===== src/rtl/hamming_serial_rx.sv =====
// Serial Hamming(12,8) receiver: shifts in a codeword one bit per cycle, corrects
// single-bit errors, flags syndromes 13..15 and presents the byte on a valid/ready port.
module hamming_serial_rx #(
    parameter int CNT_W = 8
) (
    input  logic             clk,
    input  logic             rst_n,
    input  logic             rx_bit,
    input  logic             rx_valid,
    input  logic             rx_sof,
    output logic             rx_ready,
    output logic [7:0]       data_out,
    output logic             data_valid,
    input  logic             data_ready,
    output logic             corrected,
    output logic             uncorr,
    output logic [3:0]       syndrome,
    output logic [CNT_W-1:0] corr_count,
    output logic [CNT_W-1:0] uncorr_count
);

    typedef enum logic [1:0] {
        SHIFT,
        CHECK,
        HOLD
    } state_t;

    state_t      state;
    state_t      next_state;
    logic        ready_en;
    logic [3:0]  cnt;
    logic [11:0] sreg;
    logic        accept;
    logic [3:0]  syn;
    logic        syn_corr;
    logic        syn_uncorr;
    logic [11:0] fixed;

    // ready_en keeps rx_ready low during the cycle reset is applied
    assign rx_ready = ready_en && (state == SHIFT);
    assign accept   = rx_ready && rx_valid;

    always_ff @(posedge clk) begin
        if (!rst_n) begin
            state <= SHIFT;
        end else begin
            state <= next_state;
        end
    end

    always_comb begin
        next_state = state;
        case (state)
            SHIFT: begin
                if (accept && !rx_sof && cnt == 4'd11) begin
                    next_state = CHECK;
                end
            end
            CHECK: next_state = HOLD;
            HOLD: begin
                if (data_valid && data_ready) begin
                    next_state = SHIFT;
                end
            end
            default: next_state = SHIFT;
        endcase
    end

    // sreg[i] holds codeword position i+1
    always_comb begin
        syn = '0;
        for (int p = 1; p <= 12; p++) begin
            if (sreg[p-1]) begin
                syn = syn ^ 4'(p);
            end
        end
        syn_corr   = (syn != 4'd0) && (syn <= 4'd12);
        syn_uncorr = (syn >= 4'd13);
        fixed      = sreg;
        if (syn_corr) begin
            fixed[syn - 4'd1] = ~sreg[syn - 4'd1];
        end
    end

    always_ff @(posedge clk) begin
        if (!rst_n) begin
            ready_en     <= 1'b0;
            cnt          <= '0;
            sreg         <= '0;
            data_out     <= '0;
            data_valid   <= 1'b0;
            corrected    <= 1'b0;
            uncorr       <= 1'b0;
            syndrome     <= '0;
            corr_count   <= '0;
            uncorr_count <= '0;
        end else begin
            ready_en <= 1'b1;
            case (state)
                SHIFT: begin
                    if (accept) begin
                        if (rx_sof) begin
                            sreg <= {11'b0, rx_bit};
                            cnt  <= 4'd1;
                        end else begin
                            sreg[cnt] <= rx_bit;
                            cnt       <= cnt + 4'd1;
                        end
                    end
                end
                CHECK: begin
                    syndrome   <= syn;
                    corrected  <= syn_corr;
                    uncorr     <= syn_uncorr;
                    data_valid <= 1'b1;
                    data_out   <= {fixed[11], fixed[10], fixed[9], fixed[8],
                                   fixed[6], fixed[5], fixed[4], fixed[2]};
                    if (syn_corr && corr_count != '1) begin
                        corr_count <= corr_count + CNT_W'(1);
                    end
                    if (syn_uncorr && uncorr_count != '1) begin
                        uncorr_count <= uncorr_count + CNT_W'(1);
                    end
                end
                HOLD: begin
                    if (data_valid && data_ready) begin
                        data_valid <= 1'b0;
                        cnt        <= '0;
                    end
                end
                default: ;
            endcase
        end
    end

endmodule


===== config.mk =====
export PLATFORM = asap7
export DESIGN_NAME = hamming_serial_rx
export DESIGN_NICKNAME = d
export VERILOG_FILES = /design/src/rtl/hamming_serial_rx.sv
export SDC_FILE = /design/constraint.sdc
export NUM_CORES = 1
export LEC_CHECK = 0
export BUFFER_PORTS_ARGS = -buffer_cell BUFx2_ASAP7_75t_R
export CAP_MARGIN = 20
export CORE_MARGIN = 1.5
export CORE_UTILIZATION = 59
export CORNER = BC
export DETAILED_ROUTE_END_ITERATION = 8
export PLACE_DENSITY = 0.9
export SYNTH_ARGS = -nofsm -noshare
export SYNTH_HDL_FRONTEND = slang
export SYNTH_SLANG_ARGS = --single-unit

===== constraint.sdc =====
# times in ps, capacitances in fF
create_clock -name clk -period 410 [get_ports clk]
set_input_delay 41 -clock clk [delete_from_list [all_inputs] [get_ports clk]]
set_output_delay 41 -clock clk [all_outputs]
set_load 5 [all_outputs]

# Yosys cells after proc, flatten, opt, wreduce, memory -nomap -nowiden
# Index checks and enable logic that the tools add are counted.
# W data, S select, Z words.
# word_totals
wordCells	94
inputBits	6
regBits	50
# op_classes
n_lt_le_gt_ge	6
n_bitwise	12
addsub	4
muxes	32
reduce_logical	21
eq_ne	8
# op_table
operator	n
$mux W4	8
$bwmux W12	2
$mux W12	2
$add A8 B1 Y8 const B	2
$ne A8 B8 Y1 const B	2
$mux W3	4
$not A2 Y2	6
$logic_and A1 B1 Y1	10
$lt A4 B5 Y1 const B	2
$reduce_and A2 Y1	5
$demux W1 S4	2
$ge A4 B1 Y1 const B	2
$mux W2	4
$pmux W4 S2	1
$mux W1	6
$not A3 Y3	2
$pmux W2 S3	1
$add A4 B1 Y4 const B	1
$bmux W1 S4	1
$eq A4 B4 Y1 const B	1
$ge A4 B4 Y1 const B	1
$le A4 B4 Y1 const B	1
$ne A2 B2 Y1 const B	2
$reduce_bool A2 Y1	2
11 further kinds	13

# Longest topological paths before layout
# Gate-level depths: netlist of run 1.
# depth
depth_word	27
depth_mapped	10
ltp_nobuf	8

# Worst setup path after synthesis of run 1
# No wires, ideal clock.
# synth_timing
path_kind	reg-to-reg
from	reg sreg[2]
to	reg uncorr_count[4]
path_stages_with_launch	9
period_less_slack_ps	281.5
path_slack_ps	128.5
setup_ps	15.0
t_arrival_ps	266.5
cell_sequence	DFFHQNx1 XOR2x2 XNOR2x2 XNOR2x2 OA211x2 AND5x2 AND3x1 XNOR2x2 AND2x2
# synth_between
elab_chain_len	17
elab_cells_between_ends	19
cone_classes	order compare: 1; mux: 10; bitwise: 6; reduce/logical: 2
# synth_lines
element	line_no	rtl
start, declared	32	logic [11:0] sreg;
start signal, assigned	103	sreg <= {11'b0, rx_bit};
start signal, assigned by index	106	sreg[cnt] <= rx_bit;
$mux W2 *	73	if (sreg[p-1]) begin
$mux W3 *	73	
$not A2 Y2 (no source line) / $mux W3 (equally long branches)	--	
$mux W3 * (2 in a row)	73	
$not A3 Y3 (no source line)	--	
$mux W3 *	73	
$mux W4 *	73	
$not A2 Y2 (no source line) / $mux W4 (equally long branches)	--	
$mux W4 * (2 in a row)	73	
$not A3 Y3 (no source line)	--	
$mux W4 * (2 in a row)	73	
$ge A4 B4 Y1 *	78	syn_uncorr = (syn >= 4'd13);
$logic_and A1 B1 Y1 *	121	if (syn_uncorr && uncorr_count != '1) begin
$reduce_and A2 Y1 (no source line) *	--	
end signal, assigned	122	uncorr_count <= uncorr_count + CNT_W'(1);
end, declared	19	output logic [CNT_W-1:0] uncorr_count
# Mark *: on every way between the ends. The rest lies on a longest branch, timed or not.
# A chain may end at the register's enable or synchronous reset.

# Final worst setup path of run 1
# layout_timing
from	reg sreg[10]
to	reg uncorr_count[4]
# layout_between
elab_chain_len	6
# layout_lines
element	line_no
$mux W4 *	73
$not A2 Y2 (no source line)	--
$mux W4 *	73
$ge A4 B4 Y1 *	78
$logic_and A1 B1 Y1 *	121
$reduce_and A2 Y1 (no source line) *	--
# Marked as above.

==> impl_results.md, run 1 <==
- Post-CTS setup buffer count: 0
- Sequential-to-total area share from yosys stat: between 30% and 40%
- Setup CP Type: reg2reg
- Synth area leaders: DFFHQNx1 33%, AO21x1 7.1%, AND2x2 6.3%, XNOR2x2 5.4%, AND3x1 5.3%
- Sink Count: 50
- Fin. Hold Viols: 0
- Largest net degree at the start of global routing: 44
- DIE AREA: 136 um^2
- CTS tree: done
- N_diodes: 0
- First-pass GRT wire length: 1320 um
- Most frequent cell on the critical path: XNOR2x2
- Die Ht: approximately 12 um
- Total CTS buffers: 5
- Yosys synthesis warning count: 1
- Crit share post-route: between 70 and 80%
- CP max stage cell: DFFHQNx1
- Final Wtd Congestion: 0.540
- Final setup fails: 0
- Clk slew on worst S/H paths: around 33 ps
- Fraction of registers with async set/reset: 0%
- Clock tree buffer depth: 2
- Tot GR Track Use: between 7 and 8%
- Die width: 11.7 um
- Grt ovf: 0
- Hold Path Class: in2reg
- Mapped cell area: ~44 um^2
- Skew-Pair Late Insertion Delay: between 40 and 50 ps
- Hold-fix buffers, CTS: 0
- Avg Cell Area, Syn: around 0.12 um^2
- Filler cell count: approximately 380
- Synth top area share: 33.0%
- Area growth syn-to-layout: 8.34%
- Worst rel slew slack: roughly 64%
- Worst path max stage delay: roughly 66 ps
- Static leakage power: around 32 nW
- Resized Gates After CTS: 0
- WL/cell: 1.76 um
- Number of global-route vias before repair: roughly 2900
- Power per cell area: between 6000 and 7000 nW/um^2
- Number of buffers added on ports: 37
- Fin. max-slew vios: 0
- Remaining antenna violation count: 0
- Layout Cells excl Fill: ~450
- Clk_skew: around 4.5 ps
- Req. time, crit path: around 440 ps
- Core Footprint: just over 70 um^2
- Total number of vias: about 3200
- Worst path bufs/invs: 0
- Max Cap Viol: 0
- Top FF cell, synth: DFFHQNx1
- Place WS: 107 ps
- Count of cell types in the netlist: 31
- H-tree Lvls: 2
- Mapped Cells: 359
- Nets: about 390
- Io pins: 38
- Cell Rows: 31
- Detailed-route vias per instance: 7.10
- Most common cell in the netlist: DFFHQNx1
- DR DRC count: 0
- RSZ-0062 raised after global routing: no
- Outcome: finished clean
- 1st-pass router iterations: 4
- Arrival time at the worst endpoint: 341 ps
- Root Driver: BUFx2
- Worst path cell trace: XNOR2x2 -> XNOR2x1 -> XOR2x2 -> OA211x2 -> AND5x2 -> AND3x1 -> XNOR2x2 -> AND2x2
- CP top delay family: XOR/XNOR gates
- Detailed-placement wirelength estimate: ~600 um
- Routed WL: between 700 and 800 um
- Placed cells: around 440
- Fmax: 3270 MHz
- Worst setup SP type: register
- Initial Utilization: 61.1%
- Synth area leader: DFFHQNx1
- Peak supply drop: ~1.6 mV
- Ratio of cells with drive above 1 in the final layout: around a third
- CP endpoint kind: register
- CP Max Fanout: 15
- Min Clock Period, post-route: around 310 ps
- Commonest cells in the synthesized netlist: 50 x DFFHQNx1, 44 x INVx1, 36 x AO21x1
- Sum Neg Setup Slack: 0 ps
- FF+latch count, synth: 50
- Syn nets: between 300 and 400
- Drt first-iter violations: 102
- Final WS setup: 104 ps
- Least-Margin Pin Slew: around 120 ps
## layout make-up
type	count	area, um^2	share of cell area (%)
clock buffer	6	0.481	1.00
clock inverter	2	0.146	0.304
timing repair buffer	38	2.78	5.81
multi-input combinational	247	26.2	54.6
inverter	44	1.92	4.02
sequential	50	14.6	30.4
tap	62	1.81	3.77
## stage by stage
stage	hold WS (ps)	util [%]	power, mW	cell area, um^2
floorplan	31.8	-	0.216	44.2
global placement	38.7	65.4	0.219	47.3
detailed placement	38.7	65.4	0.219	47.3
CTS	16.8	66.2	0.298	47.9
global route	14.7	66.2	0.304	47.9
finish	16.9	66.2	0.298	47.9
## layer usage
| metal | global-route usage [%] | routed length [um] | vias to the layer above |
|---|---|---|---|
| M1 | - | - | 1271 |
| M2 | 16.0 | 307 | 1703 |
| M3 | 14.6 | 395 | 191 |
| M4 | 2.29 | 70 | 22 |
| M5 | 1.09 | 16 | 0 |
| M6 | 0 | 0 | 0 |
| M7 | 0 | 0 | - |
## flip-flops by register name (all words and copies together), names as in the netlist, 2 cells and up
signal / cells
state: 2
data_out: 8
sreg: 12
corr_count: 8
cnt: 4
syndrome: 4
uncorr_count: 8
## where the power goes
group	leakage [nW]	internal (mW)	switching, mW	total [mW]
sequential	8.23	0.184	0.00104	0.185
combinational	23.5	0.0118	0.0158	0.0276
clock	0.402	0.0255	0.0607	0.0862
total	32.1	0.221	0.0775	0.298
## cell usage in the layout, fill, tap and decap left out, types with 8 or more instances in the layout
cell	netlist	layout
OA21x2	17	17
BUFx2	13	42
AOI21x1	17	17
INVx1	44	44
OA211x2	13	13
OR4x1	10	10
AND2x2	32	32
OR3x1	12	12
NAND2x1	14	14
XNOR2x2	15	15
DFFHQNx1	50	50
AO21x1	36	36
AND3x1	27	27
NOR2x1	8	8
## worst reg2reg max path, stage by stage, from the launching register on
cell,delay [ps]
DFFHQNx1,66
XNOR2x2,33
XNOR2x1,18
XOR2x2,41
OA211x2,38
AND5x2,39
AND3x1,26
XNOR2x2,24
AND2x2,14
## path summary, 6_finish.rpt
path / slack, ps / end / cells after the start / from
setup / recovery: 104 / uncorr_count[4]$_SDFFE_PN0P_ / 8 / sreg[10]$_SDFFE_PN0P_
hold / removal: 17 / sreg[0]$_SDFFE_PN0P_ / 2 / rx_bit
setup reg to reg: 104 / uncorr_count[4]$_SDFFE_PN0P_ / 8 / sreg[10]$_SDFFE_PN0P_
hold reg to reg: 40 / corr_count[7]$_SDFFE_PN0P_ / 1 / corr_count[7]$_SDFFE_PN0P_
## logic make-up after synthesis
| logic type | synth area share (%) |
|---|---|
| DFF | 33.0 |
| and+or+nand+nor | 25.7 |
| AOI/OAI and AO/OA | 23.2 |
| buffers and inverters | 7.82 |
| xor gates and xnor gates | 10.4 |
Power figures use the tool's default switching activity.
==> run 2, diff against run 1 <==
Settings changed: CORE_UTILIZATION 59 to 53, PLACE_DENSITY 0.9 to 0.86.
Clock period 410 ps to 250 ps, I/O delays scaled along.
==> run 2 against run 1 <==
Against the previous run: the flow now finishes with violations (negative setup slack); critical path depth unchanged; design area grew 14%; register-to-register slack got worse by 120 ps; largest cell class unchanged; clock power increased by 130%; power rose by 88%; combinational power is 100% higher; first-iteration DRC count fell by 2.9%.
==> impl_results.md, run 2 (synthesis gave the netlist of run 1 again) <==
- Detailed-placement wirelength estimate: 669 um
- Most frequent cells in the layout: 48 x DFFHQNx1, 48 x BUFx3, 44 x INVx1, 43 x BUFx2, 36 x AO21x1
- Max reg flops: 12
- Clock tree buffer depth: 2
- Drt first-iter violations: between 90 and 100
- Layout Cells excl Fill: between 500 and 600
- Clk_skew: 5.33 ps
- Io pins: 38
- Top reg by flops: sreg
- Final WS setup: -14.2 ps
- Detailed-route vias per instance: 6.71
- DR DRC count: 0
- Internal Power: around 0.42 mW
- Sw frac: about a quarter
- Crit share post-route: 106%
- Comb power frac: about a tenth
- DIE AREA: 147 um^2
- Worst setup SP type: register
- Nets: ~450
- Area growth syn-to-layout: 23.2%
- Routed WL: 845 um
- CP endpoint kind: register
- Placed cells: just under 500
- Root Driver: BUFx2
- M4 usage: 1.93%
- Sequential share of power: between 50% and 60%
- Grt ovf: 0
- Static leakage power: ~41 nW
- Peak supply drop: 4.85 mV
- Outcome: finished, violations left
- Fin. Hold Viols: 0
- Arrival time at the worst endpoint: between 200 and 300 ps
- Min Clock Period, post-route: 264 ps
- RSZ-0062 raised after global routing: yes
- N_diodes: 0
- Power per cell area: 10300 nW/um^2
- Worst rel slew slack: 75.2%
- Filler cell count: 348
- Total number of vias: 3424
- Initial Utilization: a little over half
- Tot GR Track Use: just over 7%
- Cell Rows: 33
- Remaining antenna violation count: 0
- Hold_ws: 3.77 ps
- Fmax: 3780 MHz
- Placed cell area: ~51 um^2
- Req. time, crit path: roughly 280 ps
- Clock power frac: a little over a third
- First-pass GRT wire length: 1420 um
- Number of buffers added on ports: 37
- WL/cell: around 1.7 um
- Skew-Pair Late Insertion Delay: between 40 and 50 ps
- Die Ht: between 10 and 15 um
- GR Layer Usage M2: roughly 15%
- Setup CP Type: reg2reg
- Fin. max-slew vios: 0
- Busiest grt layer: M3
- Place WS: -18.5 ps
- M3 GRT Util: between 15 and 20%
- Sink Count: 50
- Least-Margin Pin Slew: around 79 ps
- Max Cap Viol: 0
- 1st-pass router iterations: 3
- Final Wtd Congestion: approximately 0.56
- Largest net degree at the start of global routing: 30
- Total CTS buffers: 5
- Hold Path Class: in2reg
- Clk slew on worst S/H paths: roughly 40 ps
- CP Max Fanout: 4
- CTS tree: done
- Number of global-route vias before repair: 3224
- Core Footprint: ~81 um^2
- Die width: roughly 12 um
- Psw: 0.143 mW
- Failing checks: negative setup slack
- Final instance area: between 50 and 60 um^2
- H-tree Lvls: 2
- Ratio of cells with drive above 1 in the final layout: about 45%
- Final setup fails: 16
-- run 2: cell count changes in the layout (fill, tap and decap cells not counted), sizes merged --
| cell | delta |
|---|---|
| CKINVDC | +1 |
| BUF | +57 |
| INV | -1 |
-- run 2: path summary, 6_finish.rpt --
| path | startpoint | to | slack (ps) | depth (start not counted) |
|---|---|---|---|---|
| setup reg to reg | sreg[4]$_SDFFE_PN0P_ | corr_count[7]$_SDFFE_PN0P_ | -14 | 8 |
| hold reg to reg | corr_count[7]$_SDFFE_PN0P_ | corr_count[7]$_SDFFE_PN0P_ | 42 | 1 |
| hold / removal | rst_n | ready_en$_DFF_P_ | 4 | 1 |
| setup / recovery | sreg[4]$_SDFFE_PN0P_ | corr_count[7]$_SDFFE_PN0P_ | -14 | 8 |
-- run 2: repair_timing --
action	4_1_cts	5_1_grt
endpoints found under the hold margin	1	0
pin swaps	17	8
setup buffers	11	2
endpoints found under the setup margin	17	22
hold buffers	1	0
resized for setup	6	6
gates cloned	0	0
-- run 2: through the flow --
| stage | TNS (ps) | util (%) | power, mW |
|---|---|---|---|
| finish | -112 | 67.4 | 0.561 |
| global route | -198 | 67.4 | 0.573 |
| CTS | -109 | 66.8 | 0.559 |
| detailed placement | -158 | 63.6 | 0.366 |
| global placement | -110 | 63.6 | 0.366 |
| floorplan | -262 | - | 0.354 |
-- run 2: critical path, stage by stage (launching register included) --
cell      delay [ps]
DFFHQNx1          46
XOR2x2            30
XNOR2x2           25
XNOR2x2           26
OA211x2           31
OR5x1             36
OR2x2             23
OR3x1             24
AOI21x1           10
-- run 2: power by group through the flow --
stage	logic, mW	clock network (mW)	registers [mW]
final	0.0563	0.202	0.303
after global routing	0.0581	0.212	0.303
after CTS	0.0540	0.202	0.303
after detailed placement	0.0521	0	0.314
after global placement	0.0516	0	0.314
after floorplan	0.0401	0	0.314
-- run 2: layout make-up --
type / count / area (um^2) / share of cell area, %
Timing Repair Buffer: 95 / 8.25 / 15.1
Clock buffer: 6 / 0.802 / 1.47
Tap cell: 66 / 1.92 / 3.53
Sequential cell: 50 / 14.6 / 26.8
Clock inverter: 2 / 0.423 / 0.776
Inverter: 44 / 1.92 / 3.53
Multi-Input combinational cell: 247 / 26.5 / 48.7
-- run 2: per-layer routing --
metal / wire (um) / share of wire (%) / vias to the layer above
M1: - / - / 1387
M2: 311 / 37 / 1834
M3: 443 / 52 / 178
M4: 72 / 8.5 / 25
M5: 17 / 2.0 / 0
M6: 0 / 0 / 0
M7: 0 / 0 / -
